Note: the PDK is modified. The flow below ran on ASAP7 with modified .lib files, in which the cells' delays, pin capacitances and power were randomly rescaled. The results are therefore not those of the original ASAP7. The other PDK files (.lef, .gds, wire RC) are unchanged.

==> src/rtl/nvme_perf_pkg.sv <==
`default_nettype none
// ---------------------------------------------------------------------------
// nvme_perf_pkg : register map and field widths for the perf snapshot sampler
// Rev 1.0
// ---------------------------------------------------------------------------
package nvme_perf_pkg;

  typedef logic [2:0] perf_addr_t;

  localparam perf_addr_t PERF_DSUM = 3'd0;
  localparam perf_addr_t PERF_DCMP = 3'd1;
  localparam perf_addr_t PERF_PEAK = 3'd2;
  localparam perf_addr_t PERF_SEQ  = 3'd3;
  localparam perf_addr_t PERF_STAT = 3'd4;

  localparam int STAT_VALID_BIT  = 16;
  localparam int STAT_MISSED_LSB = 0;
  localparam int MISSED_W        = 16;
  localparam int SEQ_W           = 32;

  function automatic logic [MISSED_W-1:0] missed_inc(input logic [MISSED_W-1:0] m);
    return (m == {MISSED_W{1'b1}}) ? m : m + MISSED_W'(1);
  endfunction

endpackage
`default_nettype wire

==> src/rtl/nvme_perf_interval_timer.sv <==
`default_nettype none
// ---------------------------------------------------------------------------
// nvme_perf_interval_timer : free-running period timer, pulses o_expire once per period
// Rev 1.0
// ---------------------------------------------------------------------------
module nvme_perf_interval_timer #(
  parameter int TIMER_WIDTH = 32
) (
  input  logic                   clk,
  input  logic                   reset,
  input  logic                   i_clear,
  input  logic [TIMER_WIDTH-1:0] i_cfg_interval,
  output logic                   o_expire
);

  logic [TIMER_WIDTH-1:0] r_timer;
  logic [TIMER_WIDTH-1:0] w_last;
  logic                   w_en;
  logic                   w_hit;

  assign w_en   = |i_cfg_interval;
  assign w_last = i_cfg_interval - TIMER_WIDTH'(1);
  // >= so that shrinking the interval below the running count fires at once
  assign w_hit  = w_en && (r_timer >= w_last);

  always_ff @(posedge clk or posedge reset) begin
    if (reset) begin
      r_timer <= '0;
    end else if (i_clear || !w_en || w_hit) begin
      r_timer <= '0;
    end else begin
      r_timer <= r_timer + TIMER_WIDTH'(1);
    end
  end

  assign o_expire = w_hit;

endmodule
`default_nettype wire

==> src/rtl/nvme_perf_sampler.sv <==
`default_nettype none
// ---------------------------------------------------------------------------
// nvme_perf_sampler : periodic/on-demand snapshot of perf counter deltas and peak, MMIO readable
// Rev 1.0
// ---------------------------------------------------------------------------
module nvme_perf_sampler
  import nvme_perf_pkg::*;
#(
  parameter int SUM_WIDTH    = 64,
  parameter int ACTIVE_WIDTH = 10,
  parameter int TIMER_WIDTH  = 32
) (
  input  logic                    clk,
  input  logic                    reset,
  input  logic [ACTIVE_WIDTH-1:0] i_active_cnt,
  input  logic [SUM_WIDTH-1:0]    i_complete_cnt,
  input  logic [SUM_WIDTH-1:0]    i_sum,
  output logic                    o_clr_sum,
  input  logic [TIMER_WIDTH-1:0]  i_cfg_interval,
  input  logic                    i_snap_req,
  input  logic                    i_stats_clr,
  input  logic                    i_rd_req,
  input  logic [2:0]              i_rd_addr,
  output logic                    o_rd_ack,
  output logic [63:0]             o_rd_data,
  output logic                    o_snap_event
);

  logic                    w_expire;
  logic                    w_block;
  logic                    w_trig;
  logic                    w_stat_rd;
  logic [ACTIVE_WIDTH-1:0] w_peak_next;
  logic [63:0]             w_rd_mux;
  perf_addr_t              w_addr;

  logic                    r_clr_sum;
  logic                    r_rd_ack;
  logic [63:0]             r_rd_data;
  logic                    r_snap_event;
  logic [ACTIVE_WIDTH-1:0] r_peak_run;

  logic                    r_s1_vld;
  logic [SUM_WIDTH-1:0]    r_cur_sum;
  logic [SUM_WIDTH-1:0]    r_cur_cmp;
  logic [ACTIVE_WIDTH-1:0] r_s1_peak;

  logic [SUM_WIDTH-1:0]    r_prev_sum;
  logic [SUM_WIDTH-1:0]    r_prev_cmp;
  logic [SUM_WIDTH-1:0]    r_dsum;
  logic [SUM_WIDTH-1:0]    r_dcmp;
  logic [ACTIVE_WIDTH-1:0] r_peak;
  logic [SEQ_W-1:0]        r_seq;
  logic                    r_valid;
  logic [MISSED_W-1:0]     r_missed;

  nvme_perf_interval_timer #(
    .TIMER_WIDTH (TIMER_WIDTH)
  ) u_timer (
    .clk            (clk),
    .reset          (reset),
    .i_clear        (i_stats_clr),
    .i_cfg_interval (i_cfg_interval),
    .o_expire       (w_expire)
  );

  // Triggers are dropped while the counter is being cleared so no snapshot straddles the clear
  assign w_block     = i_stats_clr | r_clr_sum;
  assign w_trig      = (w_expire | i_snap_req) & ~w_block;
  assign w_peak_next = (i_active_cnt > r_peak_run) ? i_active_cnt : r_peak_run;
  assign w_addr      = i_rd_addr;
  assign w_stat_rd   = i_rd_req && (w_addr == PERF_STAT);

  always_ff @(posedge clk or posedge reset) begin
    if (reset) begin
      r_clr_sum  <= 1'b0;
      r_peak_run <= '0;
      r_s1_vld   <= 1'b0;
      r_cur_sum  <= '0;
      r_cur_cmp  <= '0;
      r_s1_peak  <= '0;
    end else begin
      r_clr_sum <= i_stats_clr;
      if (i_stats_clr) begin
        r_peak_run <= '0;
        r_s1_vld   <= 1'b0;
      end else begin
        r_peak_run <= w_trig ? i_active_cnt : w_peak_next;
        r_s1_vld   <= w_trig;
        if (w_trig) begin
          r_cur_sum <= i_sum;
          r_cur_cmp <= i_complete_cnt;
          r_s1_peak <= w_peak_next;
        end
      end
    end
  end

  always_ff @(posedge clk or posedge reset) begin
    if (reset) begin
      r_snap_event <= 1'b0;
      r_prev_sum   <= '0;
      r_prev_cmp   <= '0;
      r_dsum       <= '0;
      r_dcmp       <= '0;
      r_peak       <= '0;
      r_seq        <= '0;
      r_valid      <= 1'b0;
      r_missed     <= '0;
    end else if (i_stats_clr) begin
      r_snap_event <= 1'b0;
      r_prev_sum   <= '0;
      r_prev_cmp   <= '0;
      r_dsum       <= '0;
      r_dcmp       <= '0;
      r_peak       <= '0;
      r_seq        <= '0;
      r_valid      <= 1'b0;
      r_missed     <= '0;
    end else begin
      r_snap_event <= r_s1_vld;
      if (r_s1_vld) begin
        r_dsum     <= r_cur_sum - r_prev_sum;
        r_dcmp     <= r_cur_cmp - r_prev_cmp;
        r_prev_sum <= r_cur_sum;
        r_prev_cmp <= r_cur_cmp;
        r_peak     <= r_s1_peak;
        r_seq      <= r_seq + SEQ_W'(1);
        r_valid    <= 1'b1;
        // A status read in the commit cycle consumed the old state; this snapshot starts fresh
        if (w_stat_rd) begin
          r_missed <= '0;
        end else if (r_valid) begin
          r_missed <= missed_inc(r_missed);
        end
      end else if (w_stat_rd) begin
        r_valid  <= 1'b0;
        r_missed <= '0;
      end
    end
  end

  always_comb begin
    w_rd_mux = '0;
    case (w_addr)
      PERF_DSUM: w_rd_mux = 64'(r_dsum);
      PERF_DCMP: w_rd_mux = 64'(r_dcmp);
      PERF_PEAK: w_rd_mux = 64'(r_peak);
      PERF_SEQ:  w_rd_mux = 64'(r_seq);
      PERF_STAT: begin
        w_rd_mux[STAT_VALID_BIT]                 = r_valid;
        w_rd_mux[STAT_MISSED_LSB +: MISSED_W]    = r_missed;
      end
      default:   w_rd_mux = '0;
    endcase
  end

  always_ff @(posedge clk or posedge reset) begin
    if (reset) begin
      r_rd_ack  <= 1'b0;
      r_rd_data <= '0;
    end else begin
      r_rd_ack  <= i_rd_req;
      r_rd_data <= i_rd_req ? w_rd_mux : 64'd0;
    end
  end

  assign o_clr_sum    = r_clr_sum;
  assign o_rd_ack     = r_rd_ack;
  assign o_rd_data    = r_rd_data;
  assign o_snap_event = r_snap_event;

endmodule
`default_nettype wire
==> config.mk <==
export PLATFORM = asap7
export DESIGN_NAME = nvme_perf_sampler
export DESIGN_NICKNAME = d
export VERILOG_FILES = /design/src/rtl/nvme_perf_pkg.sv /design/src/rtl/nvme_perf_interval_timer.sv /design/src/rtl/nvme_perf_sampler.sv
export SDC_FILE = /design/constraint.sdc
export NUM_CORES = 2
export LEC_CHECK = 0
export BUFFER_PORTS_ARGS = -buffer_cell BUFx2_ASAP7_75t_R
export CELL_PAD_IN_SITES_DETAIL_PLACEMENT = 0
export CELL_PAD_IN_SITES_GLOBAL_PLACEMENT = 2
export CORE_ASPECT_RATIO = 0.6
export CORE_MARGIN = 2
export CORE_UTILIZATION = 46
export CORNER = TC
export DETAILED_ROUTE_END_ITERATION = 8
export HOLD_SLACK_MARGIN = 12.0
export PLACE_DENSITY_LB_ADDON = 0.25
export SETUP_SLACK_MARGIN = 5.0
export SYNTH_ARGS = -nofsm -noshare
export SYNTH_HDL_FRONTEND = slang
export SYNTH_SLANG_ARGS = --single-unit
export TC_NLDM_LIB_FILES = /design/modified/asap7sc7p5t_AO_RVT_TT_nldm_211120.lib /design/modified/asap7sc7p5t_INVBUF_RVT_TT_nldm_220122.lib /design/modified/asap7sc7p5t_OA_RVT_TT_nldm_211120.lib /design/modified/asap7sc7p5t_SIMPLE_RVT_TT_nldm_211120.lib /design/modified/asap7sc7p5t_SEQ_RVT_TT_nldm_220123.lib
==> constraint.sdc <==
# times in ps, capacitances in fF
create_clock -name clk -period 4020 [get_ports clk]
set_input_delay 201 -clock clk [delete_from_list [all_inputs] [get_ports clk]]
set_output_delay 201 -clock clk [all_outputs]
set_load 2 [all_outputs]
==> asap7_excerpts/config.mk <==
# Some lines of asap7/config.mk
# A value set with ?= is a default, which the design's own settings replace.
export DONT_USE_CELLS          = *x1p*_ASAP7* *xp*_ASAP7*
export DONT_USE_CELLS          += SDF* ICG*
export PLACE_DENSITY ?= 0.60
export MIN_ROUTING_LAYER       ?= M2
export MIN_CLK_ROUTING_LAYER   ?= M4
export MAX_ROUTING_LAYER       ?= M7
==> asap7_excerpts/tech.lef <==
# Some lines of asap7/lef/asap7_tech_1x_201209.lef
LAYER M1
  TYPE ROUTING ;
  DIRECTION VERTICAL ;
  PITCH 0.036 ;
  WIDTH 0.018 ;
END M1
LAYER M2
  TYPE ROUTING ;
  DIRECTION HORIZONTAL ;
  WIDTH 0.018 ;
  PITCH 0.045 0.036 ;
END M2
LAYER M3
  TYPE ROUTING ;
  DIRECTION VERTICAL ;
  PITCH 0.036 ;
  WIDTH 0.018 ;
END M3
LAYER M4
  TYPE ROUTING ;
  DIRECTION HORIZONTAL ;
  PITCH 0.048 ;
  WIDTH 0.024 ;
END M4
LAYER M5
  TYPE ROUTING ;
  DIRECTION VERTICAL ;
  PITCH 0.048 ;
  WIDTH 0.024 ;
END M5
LAYER M6
  TYPE ROUTING ;
  DIRECTION HORIZONTAL ;
  PITCH 0.064 ;
  WIDTH 0.032 ;
END M6
LAYER M7
  TYPE ROUTING ;
  DIRECTION VERTICAL ;
  PITCH 0.064 ;
  WIDTH 0.032 ;
  TYPE ROUTING ;
  DIRECTION VERTICAL ;
END M7
# Some lines of asap7/lef/asap7sc7p5t_28_R_1x_220121a.lef
SITE asap7sc7p5t
  CLASS CORE ;
  SIZE 0.054 BY 0.270 ;
END asap7sc7p5t
==> asap7_excerpts/setRC.tcl <==
# Some lines of asap7/setRC.tcl
# Resistance in kohm and capacitance in fF, per um of wire. Final timing uses extracted values instead.
set_layer_rc -layer M2 -resistance 4.62311E-02 -capacitance 1.84542E-01
set_layer_rc -layer M3 -resistance 3.63251E-02 -capacitance 1.53955E-01
set_layer_rc -layer M4 -resistance 2.03083E-02 -capacitance 1.89434E-01
set_layer_rc -layer M5 -resistance 1.93005E-02 -capacitance 1.71593E-01
set_layer_rc -layer M6 -resistance 1.18619E-02 -capacitance 1.76146E-01
set_layer_rc -layer M7 -resistance 1.25311E-02 -capacitance 1.47030E-01
set_wire_rc -signal -resistance 3.23151E-02 -capacitance 1.73323E-01
set_wire_rc -clock -resistance 5.13971E-02 -capacitance 1.44549E-01
==> asap7_excerpts/modified/cells.lib <==
/* Modified .lib (not the original ASAP7 values) */
/* An excerpt, not the whole library; the values are the modified ones that the flow read. Cells:
   for some kinds of gate, the type with the most instances after synthesis. Some cells of the worst
   setup path after synthesis are included. Delay tables are given for some arcs of that path, cut
   to the rows and columns near its slews and loads. Of an arc's conditions, only those that set its
   delay on the path are kept. The other tables are samples, cut to their first index points. Units
   and nominal conditions, the same in each file, are given once. Everything else is left out. */
/* /design/modified/asap7sc7p5t_AO_RVT_TT_nldm_211120.lib (modified) */
library (asap7sc7p5t_AO_RVT_TT_nldm_211120) {
  delay_model : table_lookup;
  capacitive_load_unit (1,ff);
  leakage_power_unit : "1pW";
  time_unit : "1ps";
  voltage_unit : "1V";
  nom_voltage : 0.7;
  lu_table_template (delay_template_7x7_x1) {
    variable_1 : input_net_transition;
    variable_2 : total_output_net_capacitance;
  }
  cell (AO21x1_ASAP7_75t_R) {
    area : 0.08748;
    leakage_power () {
      value : 69.1598;
    }
    pin (Y) {
      direction : output;
      function : "(A1 * A2) + (B)";
      timing () {
        related_pin : "A1";
        timing_sense : positive_unate;
        timing_type : combinational;
        cell_rise (delay_template_7x7_x1) {
          index_1 ("5, 10, 20");
          index_2 ("0.72, 1.44, 2.88");
          values ( \
            "28.6084, 34.2235, 44.4268", \
            "30.5094, 36.1218, 46.3156", \
            "34.0012, 39.6195, 49.8341" \
          );
        }
      }
    }
    pin (A1) {
      direction : input;
      capacitance : 0.500422;
    }
    pin (A2) {
      direction : input;
      capacitance : 0.513018;
    }
    pin (B) {
      direction : input;
      capacitance : 0.513663;
    }
  }
}
/* /design/modified/asap7sc7p5t_INVBUF_RVT_TT_nldm_220122.lib (modified) */
library (asap7sc7p5t_INVBUF_RVT_TT_nldm_211120) {
  lu_table_template (delay_template_7x7_x1) {
    variable_1 : input_net_transition;
    variable_2 : total_output_net_capacitance;
  }
  cell (BUFx2_ASAP7_75t_R) {
    area : 0.0729;
    leakage_power () {
      value : 99.591;
    }
    pin (Y) {
      direction : output;
      function : "A";
      timing () {
        related_pin : "A";
        timing_sense : positive_unate;
        timing_type : combinational;
        cell_rise (delay_template_7x7_x1) {
          index_1 ("5, 10, 20");
          index_2 ("1.44, 2.88");
          values ( \
            "19.8814, 23.7739", \
            "21.9683, 25.779", \
            "25.7609, 29.5974" \
          );
        }
      }
    }
    pin (A) {
      direction : input;
      capacitance : 0.395366;
    }
  }
  cell (INVx1_ASAP7_75t_R) {
    area : 0.04374;
    leakage_power () {
      value : 32.23;
    }
    pin (Y) {
      direction : output;
      function : "!A";
      timing () {
        related_pin : "A";
        timing_sense : negative_unate;
        timing_type : combinational;
        cell_rise (delay_template_7x7_x1) {
          index_1 ("5, 10, 20");
          index_2 ("0.72, 1.44");
          values ( \
            "13.4689, 19.1904", \
            "16.9638, 22.651", \
            "22.6067, 29.7738" \
          );
        }
      }
    }
    pin (A) {
      direction : input;
      capacitance : 0.421551;
    }
  }
}
/* /design/modified/asap7sc7p5t_OA_RVT_TT_nldm_211120.lib (modified) */
library (asap7sc7p5t_OA_RVT_TT_nldm_211120) {
  lu_table_template (delay_template_7x7_x1) {
    variable_1 : input_net_transition;
    variable_2 : total_output_net_capacitance;
  }
  cell (OA21x2_ASAP7_75t_R) {
    area : 0.10206;
    leakage_power () {
      value : 88.911;
    }
    pin (Y) {
      direction : output;
      function : "(A1 * B) + (A2 * B)";
      timing () {
        related_pin : "A1";
        timing_sense : positive_unate;
        timing_type : combinational;
        cell_rise (delay_template_7x7_x1) {
          index_1 ("5, 10, 20");
          index_2 ("1.44, 2.88");
          values ( \
            "25.6626, 30.1495", \
            "27.513, 31.9968", \
            "31.5404, 35.9562" \
          );
        }
      }
    }
    pin (A1) {
      direction : input;
      capacitance : 0.449294;
    }
    pin (A2) {
      direction : input;
      capacitance : 0.473762;
    }
    pin (B) {
      direction : input;
      capacitance : 0.46385;
    }
  }
}
/* /design/modified/asap7sc7p5t_SIMPLE_RVT_TT_nldm_211120.lib (modified) */
library (asap7sc7p5t_SIMPLE_RVT_TT_nldm_211120) {
  lu_table_template (delay_template_7x7_x1) {
    variable_1 : input_net_transition;
    variable_2 : total_output_net_capacitance;
  }
  power_lut_template (power_template_7x7_x1) {
    variable_1 : input_transition_time;
    variable_2 : total_output_net_capacitance;
  }
  cell (AND2x2_ASAP7_75t_R) {
    area : 0.08748;
    leakage_power () {
      value : 109.344;
    }
    pin (Y) {
      direction : output;
      function : "(A * B)";
      timing () {
        related_pin : "B";
        timing_sense : positive_unate;
        timing_type : combinational;
        cell_rise (delay_template_7x7_x1) {
          index_1 ("10, 20");
          index_2 ("1.44, 2.88");
          values ( \
            "31.9838, 37.464", \
            "36.617, 42.0567" \
          );
        }
      }
      internal_power () {
        related_pin : "B";
        rise_power (power_template_7x7_x1) {
          index_1 ("5, 10");
          index_2 ("1.44, 2.88, 5.76");
          values ( \
            "0.115564, 0.120796, 0.126153", \
            "0.113332, 0.118506, 0.123986" \
          );
        }
      }
    }
    pin (A) {
      direction : input;
      capacitance : 0.401161;
    }
    pin (B) {
      direction : input;
      capacitance : 0.436847;
    }
  }
  cell (MAJx2_ASAP7_75t_R) {
    area : 0.13122;
    leakage_power () {
      value : 182.876;
    }
    pin (Y) {
      direction : output;
      function : "(A * B) + (A * C) + (B * C)";
      timing () {
        related_pin : "A";
        timing_sense : positive_unate;
        timing_type : combinational;
        cell_rise (delay_template_7x7_x1) {
          index_1 ("5, 10");
          index_2 ("1.44, 2.88");
          values ( \
            "24.2052, 28.5004", \
            "25.8529, 30.1395" \
          );
        }
      }
    }
    pin (A) {
      direction : input;
      capacitance : 0.442237;
    }
    pin (B) {
      direction : input;
      capacitance : 0.834505;
    }
    pin (C) {
      direction : input;
      capacitance : 0.709667;
    }
  }
  cell (NAND2x1_ASAP7_75t_R) {
    area : 0.08748;
    leakage_power () {
      value : 59.3031;
    }
    pin (Y) {
      direction : output;
      function : "(!A) + (!B)";
      timing () {
        related_pin : "A";
        timing_sense : negative_unate;
        timing_type : combinational;
        cell_rise (delay_template_7x7_x1) {
          index_1 ("5, 10, 20");
          index_2 ("0.72, 1.44, 2.88");
          values ( \
            "14.7355, 18.9446, 27.1544", \
            "17.1713, 21.5187, 29.701", \
            "22.366, 26.6314, 34.9151" \
          );
        }
      }
    }
    pin (A) {
      direction : input;
      capacitance : 0.831754;
    }
    pin (B) {
      direction : input;
      capacitance : 0.831878;
    }
  }
  cell (NOR2x1_ASAP7_75t_R) {
    area : 0.08748;
    leakage_power () {
      value : 77.9597;
    }
    pin (Y) {
      direction : output;
      function : "(!A * !B)";
      timing () {
        related_pin : "A";
        timing_sense : negative_unate;
        timing_type : combinational;
        cell_rise (delay_template_7x7_x1) {
          index_1 ("5, 10, 20");
          index_2 ("0.72, 1.44, 2.88");
          values ( \
            "9.8759, 12.8614, 18.7428", \
            "11.4759, 14.4849, 20.3969", \
            "14.0162, 17.3645, 23.3082" \
          );
        }
      }
    }
    pin (A) {
      direction : input;
      capacitance : 0.831129;
    }
    pin (B) {
      direction : input;
      capacitance : 0.844259;
    }
  }
  cell (OR2x2_ASAP7_75t_R) {
    area : 0.08748;
    leakage_power () {
      value : 85.606;
    }
    pin (Y) {
      direction : output;
      function : "(A) + (B)";
    }
    pin (A) {
      direction : input;
      capacitance : 0.50165;
    }
    pin (B) {
      direction : input;
      capacitance : 0.515556;
    }
  }
  cell (OR4x1_ASAP7_75t_R) {
    area : 0.10206;
    pin (Y) {
      direction : output;
      function : "(A) + (B) + (C) + (D)";
      timing () {
        related_pin : "D";
        timing_sense : positive_unate;
        timing_type : combinational;
        cell_fall (delay_template_7x7_x1) {
          index_1 ("40, 80");
          index_2 ("0.72, 1.44, 2.88, 5.76, 11.52");
          values ( \
            "67.8787, 74.3049, 84.6757, 102.122, 133.255", \
            "75.616, 82.243, 93.025, 110.756, 142.168" \
          );
        }
      }
    }
    pin (A) {
      direction : input;
      capacitance : 0.590213;
    }
    pin (B) {
      direction : input;
      capacitance : 0.546336;
    }
    pin (C) {
      direction : input;
      capacitance : 0.542299;
    }
    pin (D) {
      direction : input;
      capacitance : 0.56156;
    }
  }
  cell (TIEHIx1_ASAP7_75t_R) {
    area : 0.04374;
    leakage_power () {
      value : 0.491026;
    }
    pin (H) {
      direction : output;
      function : "1";
    }
  }
  cell (XNOR2x2_ASAP7_75t_R) {
    area : 0.16038;
    leakage_power () {
      value : 104.076;
    }
    pin (Y) {
      direction : output;
      function : "(A * B) + (!A * !B)";
      internal_power () {
        related_pin : "B";
        when : "!A";
        rise_power (power_template_7x7_x1) {
          index_1 ("5, 10");
          index_2 ("1.44, 2.88, 5.76");
          values ( \
            "0.548454, 0.557232, 0.565859", \
            "0.54402, 0.552434, 0.560745" \
          );
        }
      }
    }
    pin (A) {
      direction : input;
      capacitance : 0.826757;
    }
    pin (B) {
      direction : input;
      capacitance : 0.799296;
    }
  }
  cell (XOR2x2_ASAP7_75t_R) {
    area : 0.16038;
    pin (Y) {
      direction : output;
      function : "(A * !B) + (!A * B)";
      timing () {
        related_pin : "B";
        timing_sense : negative_unate;
        timing_type : combinational;
        when : "A";
        cell_rise (delay_template_7x7_x1) {
          index_1 ("20, 40");
          index_2 ("1.44, 2.88");
          values ( \
            "70.5727, 77.6602", \
            "81.5614, 88.7719" \
          );
        }
      }
    }
    pin (A) {
      direction : input;
      capacitance : 0.782711;
    }
    pin (B) {
      direction : input;
      capacitance : 0.826226;
    }
  }
}
/* /design/modified/asap7sc7p5t_SEQ_RVT_TT_nldm_220123.lib (modified) */
library (asap7sc7p5t_SEQ_RVT_TT_nldm_220123) {
  lu_table_template (delay_template_7x7) {
    variable_1 : input_net_transition;
    variable_2 : total_output_net_capacitance;
  }
  power_lut_template (passive_power_template_7x1) {
    variable_1 : input_transition_time;
  }
  cell (DFFASRHQNx1_ASAP7_75t_R) {
    area : 0.37908;
    leakage_power () {
      value : 213.531;
    }
    pin (QN) {
      direction : output;
      function : "IQN";
      timing () {
        related_pin : "CLK";
        timing_sense : non_unate;
        timing_type : rising_edge;
        cell_fall (delay_template_7x7) {
          index_1 ("5, 10");
          index_2 ("1.44, 2.88");
          values ( \
            "91.8501, 106.201", \
            "94.5755, 108.934" \
          );
        }
      }
    }
    pin (CLK) {
      direction : input;
      capacitance : 0.342545;
      internal_power () {
        when : "(!D * !RESETN * !SETN * !QN)";
        rise_power (passive_power_template_7x1) {
          index_1 ("5, 10, 20");
          values ( \
            "0.240313, 0.237697, 0.233305" \
          );
        }
      }
    }
    pin (D) {
      direction : input;
      capacitance : 0.415642;
    }
    pin (RESETN) {
      direction : input;
      capacitance : 0.547445;
    }
    pin (SETN) {
      direction : input;
      capacitance : 0.798793;
    }
    ff (IQN,IQNN) {
      clear : "!SETN";
      clocked_on : "CLK";
      next_state : "!D";
      preset : "!RESETN";
    }
  }
}
The following results are with the modified .lib, not the original.
; ---- After elaboration in Yosys (flattened, before gate mapping)
; Cells that the tools add are included.
[op_classes]
n_addsub = 6
order_cmp = 2
n_eq_ne = 6
muxes = 30
n_bitwise = 5
n_reduce_logical = 12
[ops]
columns = op, n
row1 = $mux 64, 9
row2 = $pmux 47 s3, 1
row3 = $sub 64x64->64, 2
row4 = $mux 16, 6
row5 = $mux 32, 3
row6 = $pmux 17 s5, 1
row7 = $add 32x1->32 const B, 2
row8 = $mux 10, 5
row9 = $ge 32x32->1, 1
row10 = $reduce_or 32->1, 1
row11 = $sub 32x1->32 const B, 1
row12 = $add 16x1->16 const B, 1
row13 = $eq 16x16->1 const B, 1
row14 = $gt 10x10->1, 1
row15 = $eq 3x2->1 const B, 2
row16 = $reduce_bool 3->1, 2
row17 = $mux 1, 5
row18 = $eq 3x1->1 const B, 1
row19 = $eq 3x3->1 const B, 1
row20 = $logic_not 3->1, 1
row21 = $ne 3x3->1 const B, 1
row22 = $reduce_and 3->1, 1
row23 = $logic_and 1x1->1, 2
row24 = $logic_or 1x1->1, 2
row25 = other kinds (6), 8
[word_totals]
regBits = 563
input_bits = 178
out_inout_bits = 67

; ---- Logic depth before layout (Yosys ltp)
[logic_depth]
depth_word = 7
ltp_mapped = 18
depth_no_buf = 14

; ---- Hierarchy
; From an unflattened synthesis, not the netlist that was laid out.
[unflattened]
cells_unflattened = 4183
hier_area_um2 = 573.854
[by_module_without_submodules]
columns = module, n_inst, cells_each, area_each_um2, seq_area_each_um2
row1 = nvme_perf_sampler, 1, 3797, 525.099, 201.291
row2 = nvme_perf_interval_timer, 1, 386, 48.756, 12.131

; ---- Worst setup path after synthesis
; OpenSTA, ideal clock, no wires.
[synth_path]
path_kind = register -> register
from = register u_timer.r_timer[3]
to = register u_timer.r_timer[30]
t_arrival_ps = 1014.3
required_ps = 3987.0
slack_ps = 2972.8
stages_incl_launch_ff = 13
path_buffers = 0
period_less_slack_ps = 1047.2
cell_sequence = DFFASRHQNx1 OR5x1 OR3x1 OR4x1 OR4x1 OR4x1 OR3x1 OR4x1 OR4x1 OR3x1 OR3x1 XOR2x2 AND2x2
[synth_via]
elab_chain_cells = 4
[synth_rtl]
columns = element, line_no
row1 = "start, declared", nvme_perf_interval_timer.sv:16  ; logic [TIMER_WIDTH-1:0] r_timer;
row2 = "start signal, assigned", nvme_perf_interval_timer.sv:32  ; r_timer <= r_timer + TIMER_WIDTH'(1);
row3 = $ge 32x32->1, nvme_perf_interval_timer.sv:24  ; assign w_hit = w_en && (r_timer >= w_last);
row4 = $logic_and 1x1->1, nvme_perf_interval_timer.sv:24
row5 = $logic_or 1x1->1, nvme_perf_interval_timer.sv:29  ; end else if (i_clear || !w_en || w_hit) begin
row6 = $mux 32 *, nvme_perf_interval_timer.sv:29
; Mark *: on every way between the ends. The rest lies on a longest branch, timed or not.
; A chain may end at the register's enable or synchronous reset.

; ---- Worst setup path in the final report
[layout_path]
from = input port i_cfg_interval[1]
to = register r_s1_peak[8]
[layout_via]
elab_chain_cells = 6
[layout_rtl]
columns = element, line_no
row1 = "start, declared", nvme_perf_sampler.sv:19  ; input logic [TIMER_WIDTH-1:0] i_cfg_interval,
row2 = $sub 32x1->32, nvme_perf_interval_timer.sv:22  ; assign w_last = i_cfg_interval - TIMER_WIDTH'(1);
row3 = $ge 32x32->1, nvme_perf_interval_timer.sv:24
row4 = $logic_and 1x1->1 *, nvme_perf_interval_timer.sv:24
row5 = $or 1x1->1 *, nvme_perf_sampler.sv:69  ; assign w_trig = (w_expire | i_snap_req) & ~w_block;
row6 = $and 1x1->1 *, nvme_perf_sampler.sv:69
row7 = $reduce_and 2->1 (no line) *, n/a
row8 = "end signal, assigned", nvme_perf_sampler.sv:93  ; r_s1_peak <= w_peak_next;
row9 = "end, declared", nvme_perf_sampler.sv:46  ; logic [ACTIVE_WIDTH-1:0] r_s1_peak;
; Marks and branches as above.

; ---- Use of the excerpt's cells after synthesis
[synth_cell_usage]
columns = lib_cell, n, total_area_um2
row1 = DFFASRHQNx1, 563, 213.422
row2 = BUFx2, 355, 25.880
row3 = AND2x2, 323, 28.256
row4 = AO21x1, 307, 26.856
row5 = INVx1, 291, 12.728
row6 = NAND2x1, 247, 21.608
row7 = OA21x2, 241, 24.596
row8 = XNOR2x2, 221, 35.444
row9 = OR2x2, 105, 9.185
row10 = XOR2x2, 80, 12.830
row11 = NOR2x1, 78, 6.823
row12 = MAJx2, 66, 8.661
row13 = OR4x1, 26, 2.654
row14 = TIEHIx1, 1, 0.044
row15 = types not in the excerpt (27), 867, 106.317
row16 = all cells, 3771, 535.305

; ---- Cell delays on the worst setup path before layout
; OpenSTA, ideal clock, no wires.
[synth_launch]
path_kind = register -> register
launch_clock_arrival_ps = 0.0
[synth_arcs]
columns = lib_cell, arc, edge_in_out, in_slew_ps, output_load_fF, arc_delay_ps, out_arrival_ps
row1 = DFFASRHQNx1, CLK to QN, rise to fall, 0.0, 2.62, 100.9, 100.9
row2 = OR5x1, D to Y, fall to fall, 57.4, 2.34, 99.5, 200.4
row3 = OR3x1, C to Y, fall to fall, 44.5, 2.90, 71.4, 271.8
row4 = OR4x1, D to Y, fall to fall, 43.1, 2.90, 85.5, 357.2
row5 = OR4x1, D to Y, fall to fall, 46.8, 2.90, 86.2, 443.5
row6 = OR4x1, D to Y, fall to fall, 46.7, 2.34, 82.2, 525.7
row7 = OR3x1, C to Y, fall to fall, 40.2, 4.18, 77.6, 603.3
row8 = OR4x1, C to Y, fall to fall, 54.7, 3.15, 90.0, 693.3
row9 = OR4x1, D to Y, fall to fall, 49.1, 2.59, 84.5, 777.7
row10 = OR3x1, C to Y, fall to fall, 43.6, 2.48, 68.4, 846.1
row11 = OR3x1, C to Y, fall to fall, 38.3, 2.04, 64.2, 910.3
row12 = XOR2x2, B to Y, fall to rise, 33.2, 0.44, 72.8, 983.2
row13 = AND2x2, B to Y, rise to rise, 16.5, 0.42, 31.1, 1014.3
[synth_capture]
t_arrival_ps = 1014.3
required_ps = 3987.0
slack_ps = 2972.8

The following results are with the modified .lib, not the original.
==> reports/metrics.yaml <==
placed_cell_area_um2: 562
tightest_slew_ps: 273
stdcell_area_um2: 582
drive_above_1_share_pct: 38.5
fp-row-count: 97
path_cells: "BUFx2, OR5x1, NOR2x1, AND3x1, AND4x1, XNOR2x2, AND4x1, AND5x1, AND4x1, AO221x2, NAND2x1, BUFx6f, BUFx6f, AND2x2, AOI21x1"
drv_cap: 0
power_leakage_nw: 261
core_area_um2: 1150
relSlewSlack_pct: 14.7
yosysWarnings: 1
synthTopCellsByCount: "DFFASRHQNx1, BUFx2, AND2x2"
grt_max_degree: 103
pre_cts_ws_ps: 2798
crit_slowest_cell: "OR5x1"
route.antenna.remaining_nets: 0
hold_viol_final: 0
power_mw: 0.407
routed_wirelength_mm: 13.5
post-cts-setup-buffers: 0
grt_pass1_wl_mm: 19.7
hold-path-endpoint: "r_dcmp[20]$_DFFE_PP0P_"
drc: 0
rr_startpoint: "u_timer.r_timer[2]$_DFF_PP0_"
clk_pin_slew_ps: 17
worstPathMaxFanout: 82
worst_hold_path_type: "reg2reg"
die-area_um2: 1460
synth_seq_area_share_pct: 39.9
syn_to_final_growth_pct: 8.72
ir_worst_vdd_uv: 300
worstRegToRegCells: 12
dpl.hpwl_mm: 10.2
cts_tree: "built"
clockBufferDepth: 3
io_buffers: 244
hold-path-cell-count: 1
critPathLaunchType: "input pin"
start_util_pct: 46.5
cts_resized: 0
numCtsBuffers: 36
r2r_end: "u_timer.r_timer[30]$_DFF_PP0_"
fillerInstances: 6173
slowest_delay_ps: 119
cellPowerDensity_nw_per_um2: 699
post-route-util_pct: 50.6
setup_viol: 0
via_per_inst: 8.27
holdBufCountCts: 0
synth_top_cell_by_area: "DFFASRHQNx1"
required_ps: 4073
synth_most_common_cell: "DFFASRHQNx1"
grt_pass1_vias: 31300
drt_iter0_markers: 1058
rrSetupSlack_ps: 2866
synth-seq-cells: 563
maxSlewViolCount: 0
h-tree-depth: 2
clk_latency_ps: 97
route.layer.m2.wl_mm: 6.15
layout.nets: 4470
critPathKind: "in2reg"
worstPathArrival_ps: 1218
crit_top_cell: "AND4x1"
wl_m3_mm: 5.67
endpoint_kind: "register"
synthTopCellsByArea: "DFFASRHQNx1, XNOR2x2, AND2x2"
finalCritPeriodShare_pct: 29.0
place.gp.congestion: 0.592
syn_inst: 3771
vias: 37700
antennaDiodeCount: 0
ios: 245
wl_m4_mm: 1.32
layout_min_cycle_time_ps: 1164
cts.sinks: 563
synth.distinct_cells: 41
synth_top_area_share_pct: 39.9
wl_per_cell_um: 2.97
crit_family: "simple AND/OR/NAND/NOR gates"
fmax_mhz: 859
fp.dieW_um: 48.0
hp-start: "r_dcmp[20]$_DFFE_PP0P_"
setup_tns_ps: 0
ys.flop_type: "DFFASRHQNx1"
grt_setup_unrepaired: "false"
async_flop_share_pct: 100
status: "finished clean"
drtPass1Iterations: 4
cp_num_buf_inv: 3
grt.total_usage_pct: 10.7
cts_root_buf: "BUFx16f"
syn_area_um2: 535
worst_slack_ps: 2856
grt.overflow.total: 0
dieHeight_um: 30.4
finClkSkew_ps: 9.13
syn-mean-instance-area_um2: 0.142
-- kinds of logic (layout without fill, tap and decap cells) --
logic type / Yosys count / after routing / share of synthesized area, %
other cells: 1 / 563 / 0.00817
compound gates: 1188 / 1188 / 25.5
simple gates: 1001 / 1001 / 16.6
fa+ha+maj: 68 / 68 / 1.69
buf+inv: 649 / 631 / 7.26
flops: 563 / 563 / 39.9
xor+xnor: 301 / 301 / 9.02
-- stage by stage --
step	instances	hold slack (ps)
after detailed placement	4495	86.0
after floorplan	4333	81.3
after global routing	4558	88.2
final	4558	85.7
after CTS	4558	85.7
after global placement	4495	85.2
-- area by class of cell --
| type | count | area, µm² | area share, % |
|---|---|---|---|
| clock buffers | 53 | 18.2 | 3.12 |
| inverters | 291 | 12.8 | 2.21 |
| repair buffers | 277 | 21.3 | 3.65 |
| multi-input cells | 2558 | 283 | 48.6 |
| well taps | 243 | 7.09 | 1.22 |
| clock inverters | 10 | 1.59 | 0.273 |
| flip-flops and latches | 563 | 213 | 36.7 |
| tie cells | 563 | 24.6 | 4.23 |
-- flip-flops by register name (all words and copies together) (netlist names) --
signal and cells:
o_rd_data 64, r_cur_cmp 64, r_cur_sum 64, r_dcmp 64
r_dsum 64, r_prev_cmp 64, r_prev_sum 64, r_seq 32
u_timer.r_timer 32, r_missed 16, r_peak 10, r_peak_run 10
r_s1_peak 10, o_clr_sum 1, o_rd_ack 1, o_snap_event 1
r_s1_vld 1, r_valid 1
-- how the worst max path moves through the flow --
stage,end,start,slack [ps],cells past startpoint
2_1_floorplan,o_clr_sum$_DFF_PP0_,reset,1589,1
3_3_place_gp,r_s1_peak[5]$_DFFE_PP0P_,i_cfg_interval[1],2808,15
3_5_place_dp,r_s1_peak[7]$_DFFE_PP0P_,i_cfg_interval[1],2798,15
4_1_cts,u_timer.r_timer[30]$_DFF_PP0_,u_timer.r_timer[2]$_DFF_PP0_,2866,12
5_1_grt,r_s1_peak[8]$_DFFE_PP0P_,i_cfg_interval[1],2827,15
6_report,r_s1_peak[8]$_DFFE_PP0P_,i_cfg_interval[1],2856,15
-- cell usage in the layout, fill, tap and decap left out, drive strengths merged, types with 67 or more instances in the layout --
master,n
DFFASRHQN,563
TIEHI,563
BUF,330
AND2,323
AO21,307
INV,299
NAND2,247
OA21,241
OA211,227
XNOR2,221
OAI22,136
AND3,116
OR2,105
XOR2,80
NOR2,78
OR3,67
-- power breakdown --
part	switching [mW]	internal [mW]	total, mW
Combinational	0.0740	0.0776	0.152
Clock	0.0522	0.0775	0.130
Sequential	0.0101	0.115	0.125
Total	0.136	0.270	0.407
-- per-layer routing --
metal / up-vias / share of wire (%) / global-route usage [%]
M1: 13400 / - / -
M2: 21900 / 45 / 30.1
M3: 2212 / 42 / 18.1
M4: 250 / 9.8 / 2.57
M5: 0 / 2.9 / 2.06
M6: 0 / 0 / 0
M7: - / 0 / 0
(Power assumes the default switching activity.)
